`config.mk`:
```
export PLATFORM = asap7
export DESIGN_NAME = core_if_ifu
export DESIGN_NICKNAME = d
export VERILOG_FILES = /design/src/rtl/core_if_ifu_pkg.sv /design/src/rtl/core_if_fetchq.sv /design/src/rtl/core_if_ifu.sv
export SDC_FILE = /design/constraint.sdc
export NUM_CORES = 1
export LEC_CHECK = 0
export CORE_MARGIN = 3
export CORE_UTILIZATION = 55
export CORNER = WC
export DETAILED_ROUTE_END_ITERATION = 10
export DONT_BUFFER_PORTS = 1
export GPL_TIMING_DRIVEN = 0
export PLACE_DENSITY = 0.76
export SLEW_MARGIN = 20
export SYNTH_ARGS = -nofsm -noshare
export SYNTH_HDL_FRONTEND = slang
export SYNTH_SLANG_ARGS = --single-unit
```
`constraint.sdc`:
```
# times in ps, capacitances in fF
create_clock -name clk -period 455 [get_ports clk]
set_clock_uncertainty 15 [all_clocks]
set_input_delay 68.25 -clock clk [delete_from_list [all_inputs] [get_ports clk]]
set_output_delay 68.25 -clock clk [all_outputs]
set_load 2 [all_outputs]
```
`src/rtl/core_if_ifu_pkg.sv`:
```
// Shared widths, reset PC, fetch-queue defaults and the queue entry type.
package core_if_ifu_pkg;

    localparam int CORE_PC_WIDTH   = 32;
    localparam int CORE_INST_WIDTH = 32;
    localparam int CORE_IFQ_DEPTH  = 2;

    localparam logic [CORE_PC_WIDTH-1:0]   CORE_RESET_PC = 32'h8000_0000;
    localparam logic [CORE_INST_WIDTH-1:0] CORE_INST_NOP = 32'h0000_0013;

    typedef struct packed {
        logic [CORE_PC_WIDTH-1:0]   pc;
        logic [CORE_INST_WIDTH-1:0] inst;
        logic                       err;
        logic                       filled;
    } ifq_entry_t;

    // Force a fetch address onto a word boundary.
    function automatic logic [CORE_PC_WIDTH-1:0] align_pc(input logic [CORE_PC_WIDTH-1:0] pc);
        return {pc[CORE_PC_WIDTH-1:2], 2'b00};
    endfunction

endpackage

```
`src/rtl/core_if_fetchq.sv`:
```
// Circular fetch queue: entries are allocated at request time and filled
// in order by responses, so the response path never needs to stall.
module core_if_fetchq
    import core_if_ifu_pkg::*;
#(
    parameter  int DEPTH = CORE_IFQ_DEPTH,
    localparam int PW    = $clog2(DEPTH),
    localparam int CW    = PW + 1
) (
    input  logic                       clk,
    input  logic                       rst_n,
    input  logic                       flush_i,
    input  logic                       alloc_i,
    input  logic [CORE_PC_WIDTH-1:0]   alloc_pc_i,
    input  logic                       fill_i,
    input  logic [CORE_INST_WIDTH-1:0] fill_inst_i,
    input  logic                       fill_err_i,
    input  logic                       pop_i,
    output ifq_entry_t                 head_o,
    output logic [CW-1:0]              count_o,
    output logic [CW-1:0]              unfilled_o
);

    ifq_entry_t      ent_q [DEPTH];
    logic [PW-1:0]   alloc_ptr_q;
    logic [PW-1:0]   fill_ptr_q;
    logic [PW-1:0]   rd_ptr_q;
    logic [CW-1:0]   count_q;
    logic [CW-1:0]   unfilled_q;

    // Storage, pointers and occupancy; a flush frees every entry at once.
    always_ff @(posedge clk) begin
        if (!rst_n) begin
            for (int i = 0; i < DEPTH; i++) begin
                ent_q[i] <= '0;
            end
            alloc_ptr_q <= '0;
            fill_ptr_q  <= '0;
            rd_ptr_q    <= '0;
            count_q     <= '0;
            unfilled_q  <= '0;
        end else if (flush_i) begin
            for (int i = 0; i < DEPTH; i++) begin
                ent_q[i].filled <= 1'b0;
            end
            alloc_ptr_q <= '0;
            fill_ptr_q  <= '0;
            rd_ptr_q    <= '0;
            count_q     <= '0;
            unfilled_q  <= '0;
        end else begin
            // Alloc, fill and pop always target distinct entries.
            if (alloc_i) begin
                ent_q[alloc_ptr_q] <= '{pc: alloc_pc_i, inst: '0, err: 1'b0, filled: 1'b0};
                alloc_ptr_q        <= alloc_ptr_q + 1'b1;
            end
            if (fill_i) begin
                ent_q[fill_ptr_q].inst   <= fill_err_i ? CORE_INST_NOP : fill_inst_i;
                ent_q[fill_ptr_q].err    <= fill_err_i;
                ent_q[fill_ptr_q].filled <= 1'b1;
                fill_ptr_q               <= fill_ptr_q + 1'b1;
            end
            if (pop_i) begin
                ent_q[rd_ptr_q].filled <= 1'b0;
                rd_ptr_q               <= rd_ptr_q + 1'b1;
            end
            count_q    <= count_q + CW'(alloc_i) - CW'(pop_i);
            unfilled_q <= unfilled_q + CW'(alloc_i) - CW'(fill_i);
        end
    end

    assign head_o     = ent_q[rd_ptr_q];
    assign count_o    = count_q;
    assign unfilled_o = unfilled_q;

endmodule

```
`src/rtl/core_if_ifu.sv`:
```
// Instruction fetch unit: sequential PC generation, request gating against
// queue space plus in-flight wrong-path responses, and redirect handling.
module core_if_ifu
    import core_if_ifu_pkg::*;
#(
    parameter logic [CORE_PC_WIDTH-1:0] RESET_PC  = CORE_RESET_PC,
    parameter int                       IFQ_DEPTH = CORE_IFQ_DEPTH
) (
    input  logic                       clk,
    input  logic                       rst_n,
    input  logic                       i_redirect_valid,
    input  logic [CORE_PC_WIDTH-1:0]   i_redirect_pc,
    output logic                       o_ifetch_req_valid,
    input  logic                       i_ifetch_req_ready,
    output logic [CORE_PC_WIDTH-1:0]   o_ifetch_req_addr,
    input  logic                       i_ifetch_rsp_valid,
    output logic                       o_ifetch_rsp_ready,
    input  logic [CORE_INST_WIDTH-1:0] i_ifetch_rsp_inst,
    input  logic                       i_ifetch_rsp_err,
    output logic                       valid_out,
    input  logic                       ready_out,
    output logic [CORE_PC_WIDTH-1:0]   o_pc,
    output logic [CORE_INST_WIDTH-1:0] o_inst,
    output logic                       o_fetch_err
);

    localparam int CW = $clog2(IFQ_DEPTH) + 1;

    logic [CORE_PC_WIDTH-1:0] fetch_pc_q, fetch_pc_d;
    logic [CW-1:0]            drop_cnt_q, drop_cnt_d;
    logic [CW-1:0]            count;
    logic [CW-1:0]            unfilled;
    logic [CW:0]              inflight;
    ifq_entry_t               head;
    logic                     req_fire;
    logic                     rsp_drop;
    logic                     rsp_keep;
    logic                     fill;
    logic                     pop;

    // Wrong-path responses still occupy memory slots, so they count against space.
    assign inflight           = {1'b0, count} + {1'b0, drop_cnt_q};
    assign o_ifetch_req_valid = rst_n & ~i_redirect_valid & (inflight < (CW+1)'(IFQ_DEPTH));
    assign o_ifetch_req_addr  = fetch_pc_q;
    assign o_ifetch_rsp_ready = 1'b1;
    assign req_fire           = o_ifetch_req_valid & i_ifetch_req_ready;

    assign rsp_drop = i_ifetch_rsp_valid & (drop_cnt_q != '0);
    assign rsp_keep = i_ifetch_rsp_valid & (drop_cnt_q == '0);
    assign fill     = rsp_keep & ~i_redirect_valid;

    assign valid_out   = rst_n & head.filled & ~i_redirect_valid;
    assign pop         = valid_out & ready_out;
    assign o_pc        = head.pc;
    assign o_inst      = head.inst;
    assign o_fetch_err = head.err;

    core_if_fetchq #(
        .DEPTH (IFQ_DEPTH)
    ) u_fetchq (
        .clk         (clk),
        .rst_n       (rst_n),
        .flush_i     (i_redirect_valid),
        .alloc_i     (req_fire),
        .alloc_pc_i  (fetch_pc_q),
        .fill_i      (fill),
        .fill_inst_i (i_ifetch_rsp_inst),
        .fill_err_i  (i_ifetch_rsp_err),
        .pop_i       (pop),
        .head_o      (head),
        .count_o     (count),
        .unfilled_o  (unfilled)
    );

    // Next fetch PC and drop count; a redirect turns all unfilled entries into drops.
    always_comb begin
        fetch_pc_d = fetch_pc_q;
        if (i_redirect_valid) begin
            fetch_pc_d = align_pc(i_redirect_pc);
        end else if (req_fire) begin
            fetch_pc_d = fetch_pc_q + CORE_PC_WIDTH'(4);
        end
        drop_cnt_d = drop_cnt_q + (i_redirect_valid ? unfilled : '0)
                     - CW'(rsp_drop | (i_redirect_valid & rsp_keep));
    end

    // Fetch PC and drop counter registers.
    always_ff @(posedge clk) begin
        if (!rst_n) begin
            fetch_pc_q <= RESET_PC;
            drop_cnt_q <= '0;
        end else begin
            fetch_pc_q <= fetch_pc_d;
            drop_cnt_q <= drop_cnt_d;
        end
    end

endmodule
```
==> flow_metrics.tcl, run 1 <==
set metrics [dict create \
    die_w_um 21.0 \
    synth_cell_types 35 \
    drc 0 \
    aggregate_global_routing_overflow 0 \
    grt_pass1_wl_um 4940 \
    root_buffer "BUFx4" \
    clock_tree_from_tritoncts "done" \
    antenna_violating_nets_post_route 0 \
    synth-main-ff-cell "DFFHQNx1" \
    netlist.top_cell.by_area "DFFHQNx1" \
    core_um2 219 \
    worst_setup_path_startpoint "o_ifetch_req_addr[14]$_SDFFE_PN0P_" \
    dieArea_um2 443 \
    min-delay-path-class "in2reg" \
    clk-insertion-delay-late_ps 128 \
    final_cell_area_um2 152 \
    htreeDepth 4 \
    power.density_nw_per_um2 5250 \
    rr_endpoint "o_ifetch_req_addr[31]$_SDFFE_PN1P_" \
    post_synth_most_frequent_cells "168 x DFFHQNx1, 165 x BUFx2, 113 x INVx1" \
    yosysWarningCount 1 \
    fp.dieH_um 21.0 \
    grt_start_max_net_pins 19 \
    finalSetupViolations 26 \
    num_antenna_cells 0 \
    final_util_pct 69.6 \
    run_status "complete, but fails checks" \
    area_added_between_synthesis_and_finish_pct 22.4 \
    seqCellArea_um2 49.0 \
    synth.ff_latch_count 168 \
    fraction_of_synthesized_cell_area_taken_by_the_top_area_cell_type_pct 39.4 \
    synth_area_leaders "DFFHQNx1 39%, BUFx2 9.7%, AO32x1 7.3%, OAI21x1 6.2%, OA21x2 5.6%" \
    vias_in_the_first_global_route 8826 \
    clock-sinks 168 \
    static-leakage-power_nw 2110 \
    failed_checks "negative setup slack" \
    timing_max_transition_violations_final 0 \
    detail_route.wirelength_um 3460 \
    total_negative_setup_slacks_ps -255 \
    hold_violations 0 \
    final_net_count 1269 \
    tritoncts.num_buffers 17 \
    timing.setup.critical_path_class "reg2reg" \
    place_area_um2 128 \
    share_of_final_layout_standard_cells_stronger_than_drive_strength_1_pct 43.1 \
    crit_share_post_route_pct 106 \
    fmax_mhz 2080 \
    library_cell_with_the_highest_instance_count_after_synthesis "DFFHQNx1" \
    stdcell_count 1319 \
    max-clock-path-buffers 2 \
    post-place-cells 1121 \
    worst-slew-pin-transition_ps 138 \
    drtIter0Drc 197 \
    vias_per_cell 7.70 \
    drt_first_pass_iters 4 \
    critical_path_peak_fanout 5 \
    cts.reportedPaths.clkPinSlew_ps 29 \
    rr_startpoint "o_ifetch_req_addr[14]$_SDFFE_PN0P_" \
    floorplan.initialDensity_pct 56.9 \
    worst_setup_path_endpoint "o_ifetch_req_addr[31]$_SDFFE_PN1P_" \
    route.vias.total 10160 \
    rows 54 \
    post_synth_instance_area_um2 124 \
    io_buffers 0 \
    grt_usage_pct 8.91 \
    synth-async-reset-ratio_pct 0 \
    synthesis.instances 1010 \
    post-place-ws_ps -57.8 \
    fill_cells 1072 \
    cp_data_arrival_time_ps 569 \
    routedWlPerCell_um 2.62 \
    synth_sequential_area_ratio_pct 39.4 \
    place.detailed.hpwl_um 2470 \
    io_pins 171 \
    startpoint_type "register" \
    synth_area_per_cell_um2 0.123 \
    grt_setup_unrepaired "yes" \
    timing.critical_path.to_type "register" \
    power.ir.vdd_worst_mv 3.66 \
    reg2reg_depth 7 \
    slew_headroom_pct 56.9 \
    setup.reg_to_reg.worst_slack_ps -27 \
    final_critical_path_setup_slack_ps -26.6 \
    multi_input_area_um2 58.5 \
    max_cap_viol_count 0 \
    globalplace.congestion 0.575 \
    timing.final.crit_period_ps 482 \
    worstPathRequired_ps 542 \
]
flip-flops by register name, summed over array words and instances (netlist names), named ones only:
| register | count |
|---|---|
| u_fetchq.rd_ptr_q | 1 |
| u_fetchq.ent_q | 128 |
| u_fetchq.alloc_ptr_q | 1 |
| u_fetchq.unfilled_o | 2 |
| u_fetchq.fill_ptr_q | 1 |
| u_fetchq.count_o | 2 |
| drop_cnt_q | 2 |
| o_ifetch_req_addr | 30 |
where the power goes:
group | switching (mW) | leakage [nW] | internal, mW
Clock | 0.157 | 103 | 0.145
Combinational | 0.0652 | 1570 | 0.0650
Sequential | 0.00634 | 434 | 0.359
Total | 0.229 | 2110 | 0.568
metrics by stage:
| stage | total power, mW | hold WS (ps) |
|---|---|---|
| after global routing | 0.816 | 0.252 |
| after global placement | 0.475 | 67.4 |
| after detailed placement | 0.476 | 67.7 |
| after CTS | 0.790 | 0.237 |
| after floorplan | 0.462 | 66.9 |
| final | 0.799 | 4.35 |
critical path, stage by stage (launching register included):
cell and delay, ps:
DFFHQNx1 82, BUFx6f 35, OR5x1 71, OR4x1 74, OR5x1 97, BUFx3 42, NOR2x1 14, OR4x1 25
area by class of cell:
class,count,share of cell area (%)
tie cells,5,0.144
clock inverters,14,2.40
flip-flops and latches,168,32.2
well taps,108,2.07
repair buffers,217,11.2
clock buffers,18,2.29
inverters,113,3.25
plain buffers,122,8.13
multi-input cells,554,38.4
cell usage in the layout, fill, tap and decap left out, types with 35 or more instances in the layout:
cell,instances
AO32x1,78
BUFx6f,37
DFFHQNx1,168
OR3x1,78
OAI21x1,66
NAND2x1,47
BUFx2,254
AND2x2,44
AOI21x1,35
OA21x2,68
INVx1,112
worst min-delay path by stage:
stage	start	end	slack (ps)	cells after the start
after floorplan	i_redirect_pc[10]	o_ifetch_req_addr[10]$_SDFFE_PN0P_	67	1
after global placement	i_redirect_pc[10]	o_ifetch_req_addr[10]$_SDFFE_PN0P_	67	1
after detailed placement	i_redirect_pc[10]	o_ifetch_req_addr[10]$_SDFFE_PN0P_	68	1
after CTS	rst_n	u_fetchq.ent_q[1][0]$_SDFFE_PP0P_	0.2	3
after global routing	rst_n	u_fetchq.ent_q[1][0]$_SDFFE_PP0P_	0.3	3
final	rst_n	u_fetchq.ent_q[1][0]$_SDFFE_PP0P_	4	3
repair_timing:
action                                 CTS  global route
setup endpoints to repair              219           204
resized for setup                       96            54
pin swaps                               29            29
cloned                                   6             3
setup buffers                           27            16
hold buffers                           143            22
endpoints found under the hold margin  101            22
layer usage:
layer / GRT usage [%] / wire length (µm)
M4: 4.62 / 536
M2: 18.5 / 1120
M5: 3.18 / 192
M7: 0 / 0
M3: 17.3 / 1610
M6: 0 / 0
logic make-up (layout without fill, tap and decap cells):
family | Yosys count | in the layout | synth area share, %
compound gates | 295 | 295 | 27.0
xor+xnor | 9 | 9 | 1.16
buf+inv | 286 | 484 | 14.2
flops | 168 | 168 | 39.4
other cells | 2 | 5 | 0.0703
simple gates | 250 | 250 | 18.2
Power figures use the tool's default switching activity.
==> run 2, diff against run 1 <==
--- a/config.mk
+++ b/config.mk
@@ -5,13 +5,13 @@
 export SDC_FILE = /design/constraint.sdc
 export NUM_CORES = 1
 export LEC_CHECK = 0
+export ABC_AREA = 1
 export CORE_MARGIN = 3
-export CORE_UTILIZATION = 55
+export CORE_UTILIZATION = 40
 export CORNER = WC
 export DETAILED_ROUTE_END_ITERATION = 10
 export DONT_BUFFER_PORTS = 1
 export GPL_TIMING_DRIVEN = 0
-export PLACE_DENSITY = 0.76
 export SLEW_MARGIN = 20
 export SYNTH_ARGS = -nofsm -noshare
 export SYNTH_HDL_FRONTEND = slang
==> flow_metrics.tcl, run 2 <==
set metrics [dict create \
    rows 65 \
    floorplan.initialDensity_pct 40.6 \
    synthesis.instances 952 \
    final_cell_mix "232 x BUFx2, 168 x DFFHQNx1, 119 x NAND2x1" \
    library_cell_with_the_highest_instance_count_after_synthesis "DFFHQNx1" \
    dieArea_um2 566 \
    detail_route.wirelength_um 3410 \
    synth_sequential_area_ratio_pct 38.7 \
    fraction_of_synthesized_cell_area_taken_by_the_top_area_cell_type_pct 38.7 \
    clock-sinks 168 \
    io_buffers 0 \
    routedWlPerCell_um 2.59 \
    timing_max_transition_violations_final 0 \
    cp_data_arrival_time_ps 380 \
    startpoint_type "register" \
    timing.final.crit_period_ps 463 \
    finalSetupViolations 55 \
    final_common_cell "BUFx2" \
    static-leakage-power_nw 2120 \
    min-delay-path-class "in2reg" \
    fmax_mhz 2160 \
    worstPathRequired_ps 372 \
    crit_chain "BUFx6f > BUFx12f > BUFx6f > AND2x2 > AOI21x1" \
    drc 0 \
    final_critical_path_setup_slack_ps -8.13 \
    share_of_final_layout_standard_cells_stronger_than_drive_strength_1_pct 39.2 \
    root_buffer "BUFx4" \
    crit_path_max_incr_delay_ps 81 \
    area_added_between_synthesis_and_finish_pct 24.1 \
    synth_area_per_cell_um2 0.133 \
    route.vias.total 9083 \
    tritoncts.num_buffers 17 \
    timing.setup.critical_path_class "reg2out" \
    die_w_um 23.8 \
    htreeDepth 4 \
    worst-slew-pin-transition_ps 129 \
    total_negative_setup_slacks_ps -204 \
    place.detailed.hpwl_um 2520 \
    grt_start_max_net_pins 17 \
    clk-insertion-delay-late_ps 130 \
    netlist.top_cell.by_area "DFFHQNx1" \
    power.total_mw 0.822 \
    max_cap_viol_count 0 \
    hold_violations 0 \
    power.density_nw_per_um2 5230 \
    rr_endpoint "o_ifetch_req_addr[11]$_SDFFE_PN0P_" \
    whs_path_depth 4 \
    failed_checks "negative setup slack" \
    core_um2 312 \
    clock_tree_from_tritoncts "done" \
    grt_usage_pct 7.06 \
    grt_setup_unrepaired "yes" \
    timing.critical_path.to_type "output pin" \
    setup.reg_to_reg.worst_slack_ps 2 \
    power.ir.vdd_worst_mv 2.44 \
    run_status "complete, but fails checks" \
    vias_per_cell 6.89 \
    post_synth_most_frequent_cells "168 x DFFHQNx1, 124 x NAND2x1, 99 x AOI21x1" \
    cts.reportedPaths.clkPinSlew_ps 26 \
    top_register "u_fetchq.ent_q" \
    synth-async-reset-ratio_pct 0 \
    grt_pass1_wl_um 4900 \
    synth_cell_types 28 \
    worst_path_max_delay_cell "DFFHQNx1" \
    rr_startpoint "o_ifetch_req_addr[2]$_SDFFE_PN0P_" \
    drt_first_pass_iters 4 \
    yosysWarningCount 1 \
    reg2reg_depth 9 \
    worst_hold_path.endpoint "o_ifetch_req_addr[11]$_SDFFE_PN0P_" \
    fp.dieH_um 23.8 \
    cp_common_cell "BUFx6f" \
    crit_share_post_route_pct 102 \
    final_net_count 1247 \
    num_antenna_cells 0 \
    antenna_violating_nets_post_route 0 \
    globalplace.congestion 0.572 \
    slew_headroom_pct 59.7 \
    io_pins 171 \
    largest_reg_flops 128 \
    max-clock-path-buffers 2 \
    aggregate_global_routing_overflow 0 \
    synth-main-ff-cell "DFFHQNx1" \
    synth_area_leaders "DFFHQNx1 39%, AOI21x1 9.1%, NAND2x1 8.6%, OAI21x1 7.8%, OAI22x1 6.9%" \
    vias_in_the_first_global_route 8441 \
    post_synth_instance_area_um2 127 \
    hold_start "i_redirect_valid" \
    drtIter0Drc 64 \
    synth.ff_latch_count 168 \
    critical_path_peak_fanout 6 \
]
[run 2: cell families after synthesis]
logic type | after synthesis | share of synthesized area [%]
XOR/XNOR | 9 | 1.14
flip-flops | 168 | 38.7
buffers and inverters | 147 | 7.34
AND/OR/NAND/NOR | 329 | 24.0
other | 2 | 0.0690
AO/OA/AOI/OAI | 297 | 28.8
[run 2: routing by layer]
layer	routed length [µm]	vias up	track usage, %
M7	0	-	0
M6	0	0	0
M5	177	2	2.29
M4	387	126	3.86
M3	1520	419	13.1
M2	1330	4968	15.4
M1	-	3568	-
[run 2: how the worst max path moves through the flow]
| stage | end | slack [ps] | depth (start not counted) | startpoint |
|---|---|---|---|---|
| floorplan | u_fetchq.ent_q[1][23]$_SDFFCE_PN0P_ | 29 | 8 | u_fetchq.count_o[0]$_SDFF_PP0_ |
| CTS | o_pc[8] | -25 | 3 | register |
| global route | o_inst[21] | -26 | 5 | register |
| global placement | u_fetchq.ent_q[1][53]$_SDFFCE_PN0P_ | -36 | 8 | u_fetchq.count_o[0]$_SDFF_PP0_ |
| finish | o_inst[21] | -8 | 5 | register |
| detailed placement | u_fetchq.ent_q[1][47]$_SDFFCE_PN0P_ | -34 | 8 | u_fetchq.count_o[0]$_SDFF_PP0_ |
[run 2: repair_timing]
item,CTS,global route
hold endpoints to repair,108,1
setup buffers,8,10
hold buffers,173,1
pin swaps,2,2
cloned,0,10
endpoints found under the setup margin,146,148
resized for setup,33,98
[run 2: area by class of cell]
cell class / count / area [µm²]
inverter: 65 / 3.02
multi-input combinational: 635 / 70.8
fill: 1665 / 155
timing repair buffer: 201 / 15.8
sequential: 168 / 49.0
tap: 130 / 3.79
tie: 5 / 0.219
buffer: 82 / 8.33
timing repair inverter: 1 / 0.0875
clock buffer: 19 / 4.24
clock inverter: 12 / 2.04
[run 2: through the flow]
step           utilization (%)  setup slack, ps  area, µm²  hold slack (ps)  instances
2_1_floorplan                -             29.4        127             58.1        955
3_3_place_gp              41.9            -36.3        131             59.6       1085
4_1_cts                   48.4            -24.6        151           0.0965       1297
6_report                  50.4            -8.13        157             5.85       1318
5_1_grt                   50.4            -26.2        157            0.243       1318
3_5_place_dp              41.9            -34.3        131             60.6       1085
[run 2: power by group]
part | total [mW] | leakage, nW | switching (mW) | internal (mW)
Sequential | 0.368 | 433 | 0.00737 | 0.360
Combinational | 0.137 | 1580 | 0.0774 | 0.0579
Clock | 0.317 | 111 | 0.148 | 0.169
[run 2: critical path: cells and delay by family, from the launching register on]
family	cells	cell delay, ps
DFF	1	81
buffers and inverters	3	105
AOI/OAI and AO/OA	1	32
and+or+nand+nor	1	31
==> run 3, diff against run 2 <==
--- a/config.mk
+++ b/config.mk
@@ -6,12 +6,16 @@
 export NUM_CORES = 1
 export LEC_CHECK = 0
 export ABC_AREA = 1
+export CAP_MARGIN = 20
+export CELL_PAD_IN_SITES_DETAIL_PLACEMENT = 2
+export CELL_PAD_IN_SITES_GLOBAL_PLACEMENT = 2
 export CORE_MARGIN = 3
-export CORE_UTILIZATION = 40
+export CORE_UTILIZATION = 37
 export CORNER = WC
 export DETAILED_ROUTE_END_ITERATION = 10
 export DONT_BUFFER_PORTS = 1
 export GPL_TIMING_DRIVEN = 0
+export PLACE_DENSITY_LB_ADDON = 0.1
 export SLEW_MARGIN = 20
 export SYNTH_ARGS = -nofsm -noshare
 export SYNTH_HDL_FRONTEND = slang
==> flow_metrics.tcl, run 3 (synthesis results as in run 2) <==
set metrics [dict create \
    startpoint_type "register" \
    timing.critical_path.to_type "output pin" \
    final_critical_path_setup_slack_ps -12.7 \
    post-place-cells 1089 \
    place_area_um2 131 \
    seqCellArea_um2 49.0 \
    route.vias.total 9233 \
    crit_share_post_route_pct 103 \
    fmax_mhz 2140 \
    routedWlPerCell_um 2.88 \
    grt_use_m3_pct 14.6 \
    grt_usage_pct 7.70 \
    power.ir.vdd_worst_mv 2.63 \
    intPower_mw 0.649 \
    cts.reportedPaths.clkPinSlew_ps 24 \
    min-delay-path-class "in2reg" \
    htreeDepth 4 \
    final_net_count 1265 \
    critical_path_peak_fanout 10 \
    vias_in_the_first_global_route 9140 \
    vias_per_cell 6.89 \
    timing.setup.critical_path_class "reg2out" \
    comb_power_share_pct 16.2 \
    hold_slack_ps 9.46 \
    worstPathRequired_ps 372 \
    slew_headroom_pct 60.2 \
    seqPwrFrac_pct 42.2 \
    final_cell_mix "257 x BUFx2, 168 x DFFHQNx1, 121 x NAND2x1" \
    grt_setup_unrepaired "yes" \
    largest_reg_flops 128 \
    multi_input_area_um2 70.1 \
    clock_tree_from_tritoncts "done" \
    share_of_final_layout_standard_cells_stronger_than_drive_strength_1_pct 40.0 \
    area_added_between_synthesis_and_finish_pct 24.7 \
    die_w_um 24.5 \
    total_negative_setup_slacks_ps -401 \
    timing_max_transition_violations_final 0 \
    clock-sinks 168 \
    final_common_cell "BUFx2" \
    dieArea_um2 601 \
    floorplan.initialDensity_pct 37.9 \
    drtIter0Drc 116 \
    grt.m2_usage_pct 16.3 \
    hold_violations 0 \
    fp.dieH_um 24.5 \
    clockPowerShare_pct 41.6 \
    stdcell_count 1341 \
    timing.final.crit_period_ps 468 \
    detail_route.wirelength_um 3860 \
    switching_power_mw 0.222 \
    worst-slew-pin-transition_ps 127 \
    run_status "complete, but fails checks" \
    failed_checks "negative setup slack" \
    static-leakage-power_nw 2120 \
    switching_share_pct 25.5 \
    finalSetupViolations 59 \
    grt_pass1_wl_um 5580 \
    antenna_violating_nets_post_route 0 \
    rows 67 \
    globalplace.congestion 0.546 \
    final_cell_area_um2 158 \
    top_register "u_fetchq.ent_q" \
    global_route.peak_usage_layer "M2" \
    power.density_nw_per_um2 5530 \
    clk-insertion-delay-late_ps 130 \
    drc 0 \
    place.detailed.hpwl_um 2760 \
    cp_data_arrival_time_ps 384 \
    core_um2 334 \
    drt_first_pass_iters 4 \
    tritoncts.num_buffers 17 \
    num_antenna_cells 0 \
    root_buffer "BUFx4" \
    grt_use_m4_pct 3.92 \
    io_buffers 0 \
    aggregate_global_routing_overflow 0 \
    fill_cells 2214 \
    grt_start_max_net_pins 17 \
    max-clock-path-buffers 2 \
    max_cap_viol_count 0 \
    io_pins 171 \
]
[run 3: cell types whose count changed in the layout (fill, tap and decap cells not counted), moves of 2 or more]
cell | before | now
BUFx2 | 232 | 257
AND2x2 | 64 | 75
AND2x4 | 32 | 21
BUFx3 | 21 | 14
BUFx4f | 7 | 14
INVx3 | 7 | 2
BUFx10 | 16 | 19
CKINVDCx5p33 | 3 | 0
INVx5 | 0 | 3
INVx6 | 4 | 1
BUFx12f | 10 | 8
BUFx24 | 2 | 4
NAND2x1 | 119 | 121
NAND2x2 | 10 | 8
[run 3: path summary, 6_finish.rpt]
| kind | start | endpoint | slack (ps) | cells after the start |
|---|---|---|---|---|
| max | register | o_inst[14] | -13 | 5 |
| min | i_redirect_pc[14] | o_ifetch_req_addr[14]$_SDFFE_PN0P_ | 9 | 5 |
| max reg2reg | register | u_fetchq.count_o[1]$_SDFF_PP0_ | 5 | 10 |
| min reg2reg | u_fetchq.ent_q[0][25]$_SDFFCE_PN0P_ | u_fetchq.ent_q[0][25]$_SDFFCE_PN0P_ | 60 | 1 |
[run 3: worst max-delay path, stage by stage (launching register included)]
cell      delay (ps)
DFFHQNx1          88
BUFx6f            42
BUFx12f           30
BUFx12f           29
AND2x2            32
AOI21x1           31
[run 3: power by group through the flow]
stage,combinational (mW),sequential [mW],clock [mW]
after detailed placement,0.111,0.380,0
after floorplan,0.0940,0.380,0
after global placement,0.110,0.380,0
after global routing,0.150,0.369,0.379
final,0.142,0.368,0.363
after CTS,0.139,0.368,0.368
[run 3: what timing repair did]
item | in CTS | in global routing
setup endpoints to repair | 146 | 147
hold buffers | 185 | 7
setup buffers | 18 | 8
pin swaps | 5 | 8
gates cloned | 2 | 0
resized for setup | 89 | 28
hold endpoints to repair | 108 | 7
[run 3: area by class of cell]
| type | instances | area share, % |
|---|---|---|
| multi-input combinational | 635 | 44.4 |
| tap | 134 | 2.47 |
| inverter | 65 | 1.92 |
| sequential | 168 | 31.0 |
| clock buffer | 29 | 3.94 |
| timing repair buffer | 220 | 10.7 |
| clock inverter | 3 | 0.203 |
| tie | 5 | 0.138 |
| buffer | 82 | 5.29 |
[run 3: per-stage QoR]
| step | setup WS, ps | utilization, % | power (mW) |
|---|---|---|---|
| detailed placement | -39.0 | 39.1 | 0.491 |
| CTS | -19.6 | 46.6 | 0.875 |
| floorplan | 29.4 | - | 0.474 |
| global route | -34.9 | 47.3 | 0.897 |
| finish | -12.7 | 47.3 | 0.873 |
| global placement | -37.7 | 39.1 | 0.490 |
[run 3: metal layers]
layer	part of all wire (%)	wire length, µm
M3	45	1740
M2	40	1540
M6	0	0
M4	9.6	372
M5	5.3	206
M7	0	0
